### config.mk
export PLATFORM = ihp-sg13g2
export DESIGN_NAME = if_id_buffer_flat
export DESIGN_NICKNAME = d
export VERILOG_FILES = /design/src/rtl/if_id_buffer_if.sv /design/src/rtl/if_id_buffer.sv /design/src/flat_wrapper.sv
export SDC_FILE = /design/constraint.sdc
export NUM_CORES = 1
export LEC_CHECK = 0
export ABC_AREA = 0
export BUFFER_PORTS_ARGS = -buffer_cell sg13g2_buf_2
export CAP_MARGIN = 10
export CORE_UTILIZATION = 45
export DETAILED_ROUTE_END_ITERATION = 10
export GPL_TIMING_DRIVEN = 0
export PLACE_DENSITY = 0.72
export SYNTH_ARGS = -nofsm -noshare
export SYNTH_HDL_FRONTEND = slang
export SYNTH_SLANG_ARGS = --single-unit
### constraint.sdc
create_clock -name clk -period 1.82 [get_ports clk]
set_clock_uncertainty 0.05 [all_clocks]
set_input_delay 0.364 -clock clk [delete_from_list [all_inputs] [get_ports clk]]
set_output_delay 0.364 -clock clk [all_outputs]
set_load 0.05 [all_outputs]
### src/rtl/if_id_buffer_if.sv
// ----------------------------------------------------------------------------
// if_id_buffer_if
// Purpose : groups the fetch-side push port, the decode-side pop port, the
//           flush request and the occupancy count of the IF/ID buffer.
// Signals :
//   in_valid/in_pc/in_instr  fetch presents a {pc, instruction} word
//   in_ready                 buffer can accept a push this cycle
//   out_valid/out_pc/
//   out_instr/out_misalign   head entry presented to decode
//   out_ready                decode consumes the head this cycle
//   flush                    discard all buffered words (redirect)
//   count                    current occupancy
// Modports: master = pipeline side (fetch + decode + redirect logic),
//           slave  = the buffer itself.
// ----------------------------------------------------------------------------
interface if_id_buffer_if #(
   parameter int XLEN    = 64,
   parameter int INSTR_W = 32,
   parameter int CNT_W   = 2
);
   logic               in_valid;
   logic [XLEN-1:0]    in_pc;
   logic [INSTR_W-1:0] in_instr;
   logic               in_ready;
   logic               out_valid;
   logic [XLEN-1:0]    out_pc;
   logic [INSTR_W-1:0] out_instr;
   logic               out_misalign;
   logic               out_ready;
   logic               flush;
   logic [CNT_W-1:0]   count;

   modport master (
      output in_valid, in_pc, in_instr, out_ready, flush,
      input  in_ready, out_valid, out_pc, out_instr, out_misalign, count
   );

   modport slave (
      input  in_valid, in_pc, in_instr, out_ready, flush,
      output in_ready, out_valid, out_pc, out_instr, out_misalign, count
   );
endinterface

### src/rtl/if_id_buffer.sv
// ----------------------------------------------------------------------------
// if_id_buffer
// Purpose : first-word-fall-through FIFO between fetch and decode. Holds
//           {pc, instruction, misalign} words so decode stalls never drop a
//           fetched word; a flush discards everything (wrong-path words).
// Ports   :
//   clk    rising-edge clock
//   reset  synchronous, active-high; empties the buffer
//   bus    if_id_buffer_if.slave (push port, pop port, flush, count)
// Parameters:
//   XLEN, INSTR_W  pc / instruction widths
//   DEPTH          number of entries, power of two, >= 2
//   NOP            instruction presented while empty (addi x0,x0,0)
// ----------------------------------------------------------------------------
module if_id_buffer #(
   parameter int                 XLEN    = 64,
   parameter int                 INSTR_W = 32,
   parameter int                 DEPTH   = 2,
   parameter logic [INSTR_W-1:0] NOP     = 32'h00000013
) (
   input  logic          clk,
   input  logic          reset,
   if_id_buffer_if.slave bus
);

   localparam int PTR_W = $clog2(DEPTH);
   localparam int CNT_W = $clog2(DEPTH) + 1;
   localparam logic [CNT_W-1:0] FULL_CNT = CNT_W'(DEPTH);

   // Pointer / occupancy state. count is kept explicitly because equal
   // pointers mean either empty or full.
   logic [PTR_W-1:0] wr_ptr_q, wr_ptr_d;
   logic [PTR_W-1:0] rd_ptr_q, rd_ptr_d;
   logic [CNT_W-1:0] count_q,  count_d;
   logic [DEPTH-1:0] valid_q,  valid_d;

   // Storage
   logic [XLEN-1:0]    pc_mem    [DEPTH];
   logic [INSTR_W-1:0] instr_mem [DEPTH];
   logic [DEPTH-1:0]   mis_mem;

   logic push_en;
   logic pop_en;

   // in_ready looks at registered occupancy only, so a full buffer refuses a
   // push even when decode pops in the same cycle.
   assign bus.in_ready  = (count_q != FULL_CNT);
   assign bus.out_valid = (count_q != '0);
   assign bus.count     = count_q;

   // A flush wins over both handshakes; the word accepted on the flush cycle
   // is dropped rather than written.
   assign push_en = bus.in_valid & bus.in_ready & ~bus.flush;
   assign pop_en  = bus.out_valid & bus.out_ready & ~bus.flush;

   // NOTE: every signal assigned in always_comb gets a default first, so no
   // path leaves it unassigned and no latch is inferred.
   always_comb begin
      wr_ptr_d = wr_ptr_q;
      rd_ptr_d = rd_ptr_q;
      count_d  = count_q;
      valid_d  = valid_q;

      if (bus.flush) begin
         wr_ptr_d = '0;
         rd_ptr_d = '0;
         count_d  = '0;
         valid_d  = '0;
      end else begin
         if (push_en) begin
            wr_ptr_d          = wr_ptr_q + PTR_W'(1);
            valid_d[wr_ptr_q] = 1'b1;
         end
         if (pop_en) begin
            rd_ptr_d          = rd_ptr_q + PTR_W'(1);
            valid_d[rd_ptr_q] = 1'b0;
         end
         // Push and pop together leave the occupancy unchanged.
         case ({push_en, pop_en})
            2'b10:   count_d = count_q + CNT_W'(1);
            2'b01:   count_d = count_q - CNT_W'(1);
            default: count_d = count_q;
         endcase
      end
   end

   // NOTE: sequential state uses non-blocking assignments so every register
   // samples the pre-edge values regardless of statement order.
   always_ff @(posedge clk) begin
      if (reset) begin
         wr_ptr_q <= '0;
         rd_ptr_q <= '0;
         count_q  <= '0;
         valid_q  <= '0;
      end else begin
         wr_ptr_q <= wr_ptr_d;
         rd_ptr_q <= rd_ptr_d;
         count_q  <= count_d;
         valid_q  <= valid_d;
      end
   end

   // NOTE: the data array is not reset; the per-entry valid bits already
   // mask stale contents, so resetting wide storage would only add cost.
   always_ff @(posedge clk) begin
      if (push_en) begin
         pc_mem[wr_ptr_q]    <= bus.in_pc;
         instr_mem[wr_ptr_q] <= bus.in_instr;
         mis_mem[wr_ptr_q]   <= (bus.in_pc[1:0] != 2'b00);
      end
   end

   // Head presentation: fall-through from entry[rd_ptr], NOP bubble when empty.
   always_comb begin
      bus.out_pc       = '0;
      bus.out_instr    = NOP;
      bus.out_misalign = 1'b0;
      if (valid_q[rd_ptr_q]) begin
         bus.out_pc       = pc_mem[rd_ptr_q];
         bus.out_instr    = instr_mem[rd_ptr_q];
         bus.out_misalign = mis_mem[rd_ptr_q];
      end
   end

endmodule

### src/flat_wrapper.sv
// flat-port wrapper written by rule: the top's interface ports become plain ports
module if_id_buffer_flat 
#(
   parameter int                 XLEN    = 64,
   parameter int                 INSTR_W = 32,
   parameter int                 DEPTH   = 2,
   parameter logic [INSTR_W-1:0] NOP     = 32'h00000013
)
  (clk, reset, bus_in_valid, bus_in_pc, bus_in_instr, bus_out_ready, bus_flush, bus_in_ready, bus_out_valid, bus_out_pc, bus_out_instr, bus_out_misalign, bus_count);
  if_id_buffer_if #(.XLEN(XLEN), .INSTR_W(INSTR_W), .CNT_W(($clog2(DEPTH) + 1))) bus_i ();
  input  logic clk;
  input  logic reset;
  input wire logic [$bits(bus_i.in_valid)-1:0] bus_in_valid;
  input wire logic [$bits(bus_i.in_pc)-1:0] bus_in_pc;
  input wire logic [$bits(bus_i.in_instr)-1:0] bus_in_instr;
  input wire logic [$bits(bus_i.out_ready)-1:0] bus_out_ready;
  input wire logic [$bits(bus_i.flush)-1:0] bus_flush;
  output wire logic [$bits(bus_i.in_ready)-1:0] bus_in_ready;
  output wire logic [$bits(bus_i.out_valid)-1:0] bus_out_valid;
  output wire logic [$bits(bus_i.out_pc)-1:0] bus_out_pc;
  output wire logic [$bits(bus_i.out_instr)-1:0] bus_out_instr;
  output wire logic [$bits(bus_i.out_misalign)-1:0] bus_out_misalign;
  output wire logic [$bits(bus_i.count)-1:0] bus_count;
  assign bus_i.in_valid = bus_in_valid;
  assign bus_i.in_pc = bus_in_pc;
  assign bus_i.in_instr = bus_in_instr;
  assign bus_i.out_ready = bus_out_ready;
  assign bus_i.flush = bus_flush;
  assign bus_in_ready = bus_i.in_ready;
  assign bus_out_valid = bus_i.out_valid;
  assign bus_out_pc = bus_i.out_pc;
  assign bus_out_instr = bus_i.out_instr;
  assign bus_out_misalign = bus_i.out_misalign;
  assign bus_count = bus_i.count;
  if_id_buffer #(.XLEN(XLEN), .INSTR_W(INSTR_W), .DEPTH(DEPTH), .NOP(NOP)) u_core (.clk(clk), .reset(reset), .bus(bus_i));
endmodule
==> results.json, run 1 <==
{
  "ys_seq_area_share_pct": 57.8,
  "power.density_mw_per_mm2": 545,
  "slowest_delay_ns": 0.20,
  "vias": 6530,
  "dr_wl_metal4_microns": 199,
  "portBuffers": 200,
  "worst_pin_slew_ns": 0.301,
  "r2r_cells": 8,
  "finalMaxSlewViolations": 0,
  "post-dp-hpwl_microns": 26800,
  "timing.fmax_mhz": 570,
  "antenna_found_initial": 0,
  "synth_top_cell_by_area": "dfrbpq_1",
  "startpoint": "u_core.rd_ptr_q",
  "fin_crit_sh_pct": 96.4,
  "p_int_mw": 10.4,
  "rsz0062_at_grt": "true",
  "worstSetupPathType": "reg -> out",
  "cp_num_buf_inv": 5,
  "num-fill-cells": 1828,
  "routed-wl-metal3_microns": 15500,
  "synth.cell_area_sq_mm": 0.0170,
  "final_cell_count_no_fill": 1265,
  "synth_flop_cell": "dfrbpq_1",
  "crit_end": "bus_out_pc[49]",
  "synth_top_area_share_pct": 57.8,
  "drive_gt1_share_pct": 26.8,
  "final.setup.tns_ns": 0,
  "hold_viol": 0,
  "rrSetupSlack_ns": 0.20,
  "setup_violations": 0,
  "grt_pass1_wl_microns": 51400,
  "drt-initial-drc-count": 285,
  "diodes": 0,
  "worst-path-stages": 7,
  "ir_worst_vdd_mv": 7.72,
  "gr-total-overflow": 0,
  "synth_commonest_cells": "dfrbpq_1, mux2_1, a21oi_1",
  "synth_cells": 780,
  "dr.max_layer_used": "Metal4",
  "wl_metal2_microns": 18800,
  "p_sw_share_pct": 16.9,
  "min_period_ns": 1.75,
  "timing.hold.ws_ns": 0.213,
  "ys_warn_count": 1,
  "drt-pass1-iter-count": 4,
  "postSynthAreaPerCell_sq_um": 21.8,
  "grt_use_total_pct": 8.48,
  "combPwrFrac_pct": 11.0,
  "nNetsFinal": 1364,
  "rr_startpoint": "u_core.bus.count[1]",
  "wl_per_cell_microns": 27.3,
  "drtAntennaViolNets": 0,
  "ioPinCount": 202,
  "clk_pin_slew_ns": 0.03,
  "critPathTopFamily": "buffers and inverters",
  "grt_max_degree": 9,
  "die_y_microns": 230,
  "die-area_sq_mm": 0.0527,
  "status": "finished, final reports clean",
  "cp.arrival_ns": 1.34,
  "cp_max_fo": 8,
  "p_leak_nw": 1090,
  "h-tree-depth": 2,
  "r2r-end": "u_core.instr_mem[0][23]",
  "cpMaxStageDelayCell": "dfrbpq_2",
  "crit_required_ns": 1.41,
  "grt_pass1_vias": 7280,
  "path_cells": "mux2_2, buf_2, buf_4, buf_4, buf_8, nor2_1, buf_4",
  "cts_tree": "built",
  "coreArea_sq_mm": 0.0374,
  "vias_per_cell": 5.16,
  "start_util_pct": 45.6,
  "wl_microns": 34600,
  "clockPowerShare_pct": 30.2,
  "tap_cells": 0,
  "share_seq_of_total_power_pct": 58.9,
  "finalPower_mw": 12.6,
  "cts.path.max_buffers": 3,
  "synthDistinctLibCells": 24,
  "drc": 0,
  "cp-end-kind": "primary output",
  "place_congestion": 0.530,
  "drv_fanout": 0,
  "dp_cells": 1231,
  "cp_common_cell": "buf_4",
  "root_buffer": "buf_8",
  "power.switching_mw": 2.13,
  "synth_area_leaders": "dfrbpq_1, mux2_1, a21oi_1, nor2b_1, nor2_1",
  "die_w_microns": 230,
  "syn_to_final_growth_pct": 35.6,
  "cts_buffers": 31,
  "cts.sinks": 201,
  "relSlewSlack_pct": 88.0,
  "clk-insertion-delay-late_ns": 0.29,
  "critPathLaunchType": "flip-flop",
  "hold_path_class": "in -> reg",
  "num_rows": 51,
  "ys_ff_latch": 201,
  "drv_cap": 0,
  "yosysMostFrequentCell": "dfrbpq_1"
}
[routing by layer]
| metal | global-route usage, % | vias to the layer above |
|---|---|---|
| Metal1 | - | 3589 |
| Metal2 | 20.2 | 2916 |
| Metal3 | 14.2 | 25 |
| Metal4 | 0.0747 | 0 |
| Metal5 | 0 | - |
[metrics by stage]
stage               utilization (%)  setup WS (ns)  cell area (sq um)
detailed placement             55.3         -0.175              20700
floorplan                         -          0.389              18500
global route                   61.8        -0.0429              23100
CTS                            60.3       0.000397              22500
finish                         61.8         0.0653              23100
global placement               54.3          0.152              20300
[placed cells by master, fill, tap and decap left out, types with 8 or more instances in the layout]
cell        n
a21oi_1    98
buf_2     170
nand2b_1    8
buf_4      39
tiehi     201
mux2_1    195
buf_8      63
nor2_2     29
nor2b_1    93
nor2_1     68
dfrbpq_1  200
buf_1      38
buf_16     32
[sequential cells by signal (all words and copies together), names as in the netlist, named ones only]
register / count
u_core.valid_q: 2
u_core.wr_ptr_q: 1
u_core.rd_ptr_q: 1
u_core.pc_mem: 128
u_core.bus.count: 2
u_core.mis_mem: 2
u_core.instr_mem: 64
[layout make-up]
class / instances / area, sq um / share of cell area (%)
clock inverter: 1 / 5.44 / 0.0236
inverter: 6 / 34.5 / 0.149
timing repair buffer: 252 / 3030 / 13.1
tie: 201 / 1460 / 6.32
multi-input combinational: 514 / 6420 / 27.8
buffer: 56 / 862 / 3.73
sequential: 201 / 9850 / 42.6
clock buffer: 34 / 1430 / 6.21
[worst reg2reg max path, delay by kind of cell, from the launching register on]
| kind | cells | stage delay, ns |
|---|---|---|
| DFF | 1 | 0.22 |
| and+or+nand+nor | 2 | 0.25 |
| buffers and inverters | 5 | 0.75 |
| muxes | 1 | 0.22 |
[logic make-up after synthesis]
family / after synthesis / synth area share (%)
buf+inv: 64 / 5.05
simple gates: 211 / 10.4
other cells: 1 / 0.0426
compound gates: 106 / 5.73
flops: 201 / 57.8
mux: 196 / 20.9
xor+xnor: 1 / 0.0852
[power by group through the flow]
stage | sequential [mW] | clock, mW | combinational, mW
floorplan | 7.35 | 0 | 1.02
global placement | 7.43 | 0 | 1.25
detailed placement | 7.46 | 0 | 1.30
CTS | 7.42 | 3.84 | 1.34
global route | 7.47 | 3.98 | 1.51
finish | 7.41 | 3.79 | 1.38
[worst min path at each step]
stage	depth (start not counted)	slack (ns)	from	end
floorplan	2	0.23	u_core.valid_q[0]	u_core.valid_q[0]
global placement	2	0.25	u_core.valid_q[0]	u_core.valid_q[0]
detailed placement	2	0.26	u_core.valid_q[1]	u_core.valid_q[1]
CTS	2	0.19	bus_in_pc[61]	u_core.pc_mem[1][61]
global route	2	0.18	bus_in_pc[28]	u_core.pc_mem[1][28]
finish	2	0.21	bus_in_pc[23]	u_core.pc_mem[0][23]
[timing repair]
action / CTS / global route
setup buffers: 1 / 0
resized for setup: 97 / 93
hold buffers: 0 / 0
setup endpoints to repair: 108 / 116
Power figures use the tool's default switching activity.
==> run 2: changes to the inputs <==
CORE_MARGIN = 22   (was not set)
CORE_UTILIZATION = 53   (was 45)
PLACE_DENSITY = 0.79   (was 0.72)
==> results.json, run 2 (synthesized netlist as in run 1, its figures left out) <==
{
  "grt_use_total_pct": 9.04,
  "final.setup.tns_ns": 0,
  "multiInputGateArea_sq_mm": 0.00642,
  "clk_pin_slew_ns": 0.03,
  "cts_tree": "built",
  "place_congestion": 0.560,
  "cp-end-kind": "primary output",
  "gr-total-overflow": 0,
  "worstSetupPathType": "reg -> out",
  "start_util_pct": 53.5,
  "hold_viol": 0,
  "cp.arrival_ns": 1.37,
  "vias_per_cell": 5.18,
  "num_rows": 47,
  "p_leak_nw": 754,
  "die_w_microns": 223,
  "finalMaxSlewViolations": 0,
  "cp_max_fo": 8,
  "die-area_sq_mm": 0.0498,
  "dpl_cell_area_sq_mm": 0.0207,
  "diodes": 0,
  "min_period_ns": 1.78,
  "root_buffer": "buf_8",
  "p_int_mw": 10.4,
  "drt-pass1-iter-count": 4,
  "layout_common_cells": "tiehi, dfrbpq_1, mux2_1, buf_2, a21oi_1",
  "p_sw_share_pct": 17.0,
  "dp_cells": 1231,
  "status": "finished, final reports clean",
  "hold_path_class": "in -> reg",
  "final_cell_count_no_fill": 1266,
  "relSlewSlack_pct": 88.3,
  "timing.hold.ws_ns": 0.207,
  "timing.fmax_mhz": 561,
  "antenna_found_initial": 0,
  "ir_worst_vdd_mv": 8.12,
  "final_common_cell": "tiehi",
  "setup_violations": 0,
  "worst_pin_slew_ns": 0.293,
  "top_register": "u_core.pc_mem",
  "grt_pass1_vias": 7177,
  "die_y_microns": 223,
  "drive_gt1_share_pct": 27.0,
  "wl_per_cell_microns": 27.6,
  "register_area_sq_mm": 0.00985,
  "coreArea_sq_mm": 0.0318,
  "power.density_mw_per_mm2": 548,
  "wl_microns": 34900,
  "cpMaxStageDelayCell": "dfrbpq_2",
  "critPathTopFamily": "buffers and inverters",
  "tap_cells": 0,
  "drt-initial-drc-count": 290,
  "num-fill-cells": 1354,
  "top_regs": "u_core.pc_mem: 128 flops, u_core.instr_mem: 64 flops",
  "power.switching_mw": 2.14,
  "grt_pass1_wl_microns": 52000,
  "cts.path.max_buffers": 3,
  "drtAntennaViolNets": 0,
  "slowest_delay_ns": 0.20,
  "portBuffers": 200,
  "path_cells": "mux2_2, buf_2, buf_8, buf_2, buf_4, nor2_1, buf_4",
  "cts.sinks": 201,
  "drv_cap": 0,
  "fin_crit_sh_pct": 97.9,
  "crit_required_ns": 1.41,
  "clk-insertion-delay-late_ns": 0.30,
  "holdBufCountCts": 0,
  "syn_to_final_growth_pct": 34.8,
  "share_seq_of_total_power_pct": 59.0,
  "cp_num_buf_inv": 5,
  "critPathLaunchType": "flip-flop",
  "final_core_util_pct": 72.2,
  "drc": 0,
  "clockPowerShare_pct": 30.1,
  "post-route-cell-area_sq_mm": 0.0230,
  "grt_max_degree": 9,
  "ioPinCount": 202,
  "largest_reg_flops": 128,
  "combPwrFrac_pct": 10.9,
  "rsz0062_at_grt": "true",
  "drv_fanout": 0,
  "nNetsFinal": 1365,
  "cts_buffers": 31,
  "h-tree-depth": 2,
  "post-dp-hpwl_microns": 27000,
  "vias": 6556
}
## run 2: layout make-up
type	count	share of cell area (%)
Inverter	6	0.150
Tie cell	201	6.35
Clock buffer	34	6.24
Clock inverter	1	0.0237
Sequential cell	201	42.9
Multi-Input combinational cell	514	28.0
Timing Repair Buffer	252	12.7
Buffer	57	3.65
## run 2: final timing paths
kind | depth (start not counted) | slack (ns) | endpoint | from
setup / recovery | 7 | 0.04 | bus_out_pc[55] | u_core.rd_ptr_q
hold / removal | 2 | 0.21 | u_core.pc_mem[0][60] | bus_in_pc[60]
setup reg to reg | 8 | 0.17 | u_core.instr_mem[0][30] | u_core.bus.count[1]
hold reg to reg | 1 | 0.26 | u_core.valid_q[1] | u_core.rd_ptr_q
## run 2: power groups by stage
stage	combinational [mW]	clock [mW]	sequential, mW
floorplan	1.02	0	7.35
global placement	1.24	0	7.43
detailed placement	1.30	0	7.47
CTS	1.33	3.82	7.42
global route	1.50	3.97	7.49
finish	1.37	3.79	7.42
## run 2: stage by stage
stage | worst slack [ns] | total power [mW]
finish | 0.0378 | 12.6
global route | -0.0687 | 13.0
CTS | 0.000227 | 12.6
detailed placement | -0.169 | 8.76
global placement | 0.246 | 8.68
floorplan | 0.389 | 8.37
## run 2: routing by layer
metal   global-route usage (%)  wire length [microns]  vias to the layer above
Metal5                       0                      0                        -
Metal4                  0.0614                    437                        0
Metal3                    14.9                  15800                       57
Metal2                    22.0                  18700                     2905
Metal1                       -                      -                     3594
## run 2: timing repair
item,CTS,global route
gates resized for setup,75,97
setup endpoints to repair,96,102
gates cloned,0,0
setup buffers,1,0
## run 2: worst register-to-register path, stage by stage (launching register included)
cell,delay (ns)
dfrbpq_1,0.23
nor2b_2,0.13
nor4_2,0.12
buf_8,0.15
buf_16,0.08
buf_2,0.18
buf_8,0.13
buf_1,0.25
mux2_1,0.23
==> run 3: changes to the inputs <==
--- a/config.mk
+++ b/config.mk
@@ -14,4 +14,5 @@
 export GPL_TIMING_DRIVEN = 0
 export PLACE_DENSITY = 0.79
+export REMOVE_ABC_BUFFERS = 1
 export SYNTH_ARGS = -nofsm -noshare
 export SYNTH_HDL_FRONTEND = slang
==> constraint.sdc (replaced) <==
create_clock -name clk -period 1.82 [get_ports clk]
set_clock_uncertainty 0.05 [all_clocks]
set_input_delay 0.182 -clock clk [delete_from_list [all_inputs] [get_ports clk]]
set_output_delay 0.182 -clock clk [all_outputs]
set_load 0.05 [all_outputs]
==> results.json, run 3 (synthesized netlist as in run 1, its figures left out) <==
{
  "top_register": "u_core.pc_mem",
  "syn_to_final_growth_pct": 27.6,
  "tap_cells": 0,
  "portBuffers": 201,
  "h-tree-depth": 2,
  "drv_fanout": 0,
  "power.density_mw_per_mm2": 573,
  "cp_common_cell": "buf_2",
  "wl_per_cell_microns": 26.5,
  "drive_gt1_share_pct": 22.1,
  "setup_violations": 0,
  "drv_cap": 0,
  "diodes": 0,
  "whs_path_depth": 2,
  "relSlewSlack_pct": 88.6,
  "p_sw_share_pct": 16.7,
  "timing.fmax_mhz": 586,
  "dp_cells": 1205,
  "drtAntennaViolNets": 0,
  "crit_required_ns": 1.59,
  "drc": 0,
  "slowest_delay_ns": 0.22,
  "path_cells": "mux2_2, buf_4, buf_4, buf_2, buf_2, nor2_1, buf_2",
  "final_common_cell": "buf_2",
  "cts.sinks": 201,
  "final_cell_count_no_fill": 1247,
  "clk-insertion-delay-late_ns": 0.29,
  "wl_microns": 33000,
  "worst_pin_slew_ns": 0.285,
  "cts_setup_buffers": 0,
  "timing.hold.ws_ns": 0.0316,
  "layout_common_cells": "buf_2, dfrbpq_1, tiehi, mux2_1, a21oi_1",
  "die-area_sq_mm": 0.0498,
  "num-fill-cells": 1450,
  "num_rows": 47,
  "ioPinCount": 202,
  "worstSetupPathType": "reg -> out",
  "gr-total-overflow": 0,
  "die_w_microns": 223,
  "top_regs": "u_core.pc_mem: 128 flops, u_core.instr_mem: 64 flops",
  "hold_viol": 0,
  "cts_buffers": 31,
  "r2r_cells": 7,
  "post-dp-hpwl_microns": 25800,
  "vias_per_cell": 5.07,
  "dr_wl_metal4_microns": 287,
  "cts_tree": "built",
  "start_util_pct": 53.5,
  "hold_path_class": "in -> reg",
  "grt_pass1_wl_microns": 50500,
  "finalMaxSlewViolations": 0,
  "cp_max_fo": 8,
  "root_buffer": "buf_8",
  "drt-pass1-iter-count": 4,
  "critPathLaunchType": "flip-flop",
  "nNetsFinal": 1346,
  "power.switching_mw": 2.07,
  "place_congestion": 0.556,
  "grt_use_total_pct": 8.69,
  "routed-wl-metal3_microns": 14700,
  "largest_reg_flops": 128,
  "ir_worst_vdd_mv": 7.15,
  "cts.path.max_buffers": 3,
  "p_leak_nw": 791,
  "coreArea_sq_mm": 0.0318,
  "status": "finished, final reports clean",
  "p_int_mw": 10.4,
  "finalPower_mw": 12.5,
  "vias": 6326,
  "cpMaxStageDelayCell": "mux2_2",
  "drt-initial-drc-count": 181,
  "clk_pin_slew_ns": 0.03,
  "cp.arrival_ns": 1.47,
  "grt_max_degree": 9,
  "combPwrFrac_pct": 10.2,
  "share_seq_of_total_power_pct": 59.5,
  "wl_metal2_microns": 18000,
  "fin_crit_sh_pct": 93.7,
  "min_period_ns": 1.71,
  "clockPowerShare_pct": 30.3,
  "grt_pass1_vias": 7020,
  "antenna_found_initial": 0,
  "die_y_microns": 223,
  "cp-end-kind": "primary output"
}
[run 3: cell count changes in the layout (fill, tap and decap cells not counted), sizes merged]
cell         previous run  this run
buf                   343       317
dlygate4sd3             0         7
[run 3: repair_timing]
action,in CTS,in global routing
resized for setup,23,20
hold buffers,0,7
hold endpoints to repair,0,10
endpoints found under the setup margin,71,90
[run 3: cell type report]
type / count / area, sq um / area share (%)
flip-flops and latches: 201 / 9850 / 45.3
multi-input cells: 514 / 6320 / 29.1
repair buffers: 290 / 2630 / 12.1
tie cells: 201 / 1460 / 6.71
clock buffers: 34 / 1430 / 6.60
inverters: 6 / 34.5 / 0.159
clock inverters: 1 / 5.44 / 0.0250
[run 3: through the flow]
step	setup slack, ns	setup TNS [ns]	area, sq um	utilization, %
2_1_floorplan	-2.49	-552.63	17700	-
3_3_place_gp	-4.08	-953.17	19500	61.2
3_5_place_dp	-0.203	-4.20	20100	63.1
4_1_cts	0.00738	0	21600	67.8
5_1_grt	-0.00308	-0.00308	21700	68.3
6_report	0.114	0	21700	68.3
[run 3: worst paths after layout]
kind,start,to,slack [ns]
max,u_core.rd_ptr_q,bus_out_pc[40],0.11
min,bus_in_pc[58],u_core.pc_mem[0][58],0.03
max reg2reg,u_core.bus.count[1],u_core.pc_mem[0][24],0.14
min reg2reg,u_core.instr_mem[0][28],u_core.instr_mem[0][28],0.26
[run 3: power groups by stage]
stage | Sequential [mW] | Combinational, mW | Clock (mW)
floorplan | 7.35 | 1.07 | 0
global placement | 7.44 | 1.36 | 0
detailed placement | 7.46 | 1.24 | 0
CTS | 7.42 | 1.26 | 3.81
global route | 7.48 | 1.40 | 3.97
finish | 7.41 | 1.27 | 3.77
[run 3: metal layers]
metal   share of wire [%]  vias up  track usage, %
Metal1                  -     3537               -
Metal2                 55     2758            21.4
Metal3                 45       31            14.2
Metal4               0.87        0               0
Metal5                  0        -               0
[run 3: critical path: cells and delay by family (launching register included)]
kind,cells,cell delay [ns]
AND/OR/NAND/NOR,1,0.08
flip-flops,1,0.21
multiplexers,1,0.22
buffers and inverters,5,0.68
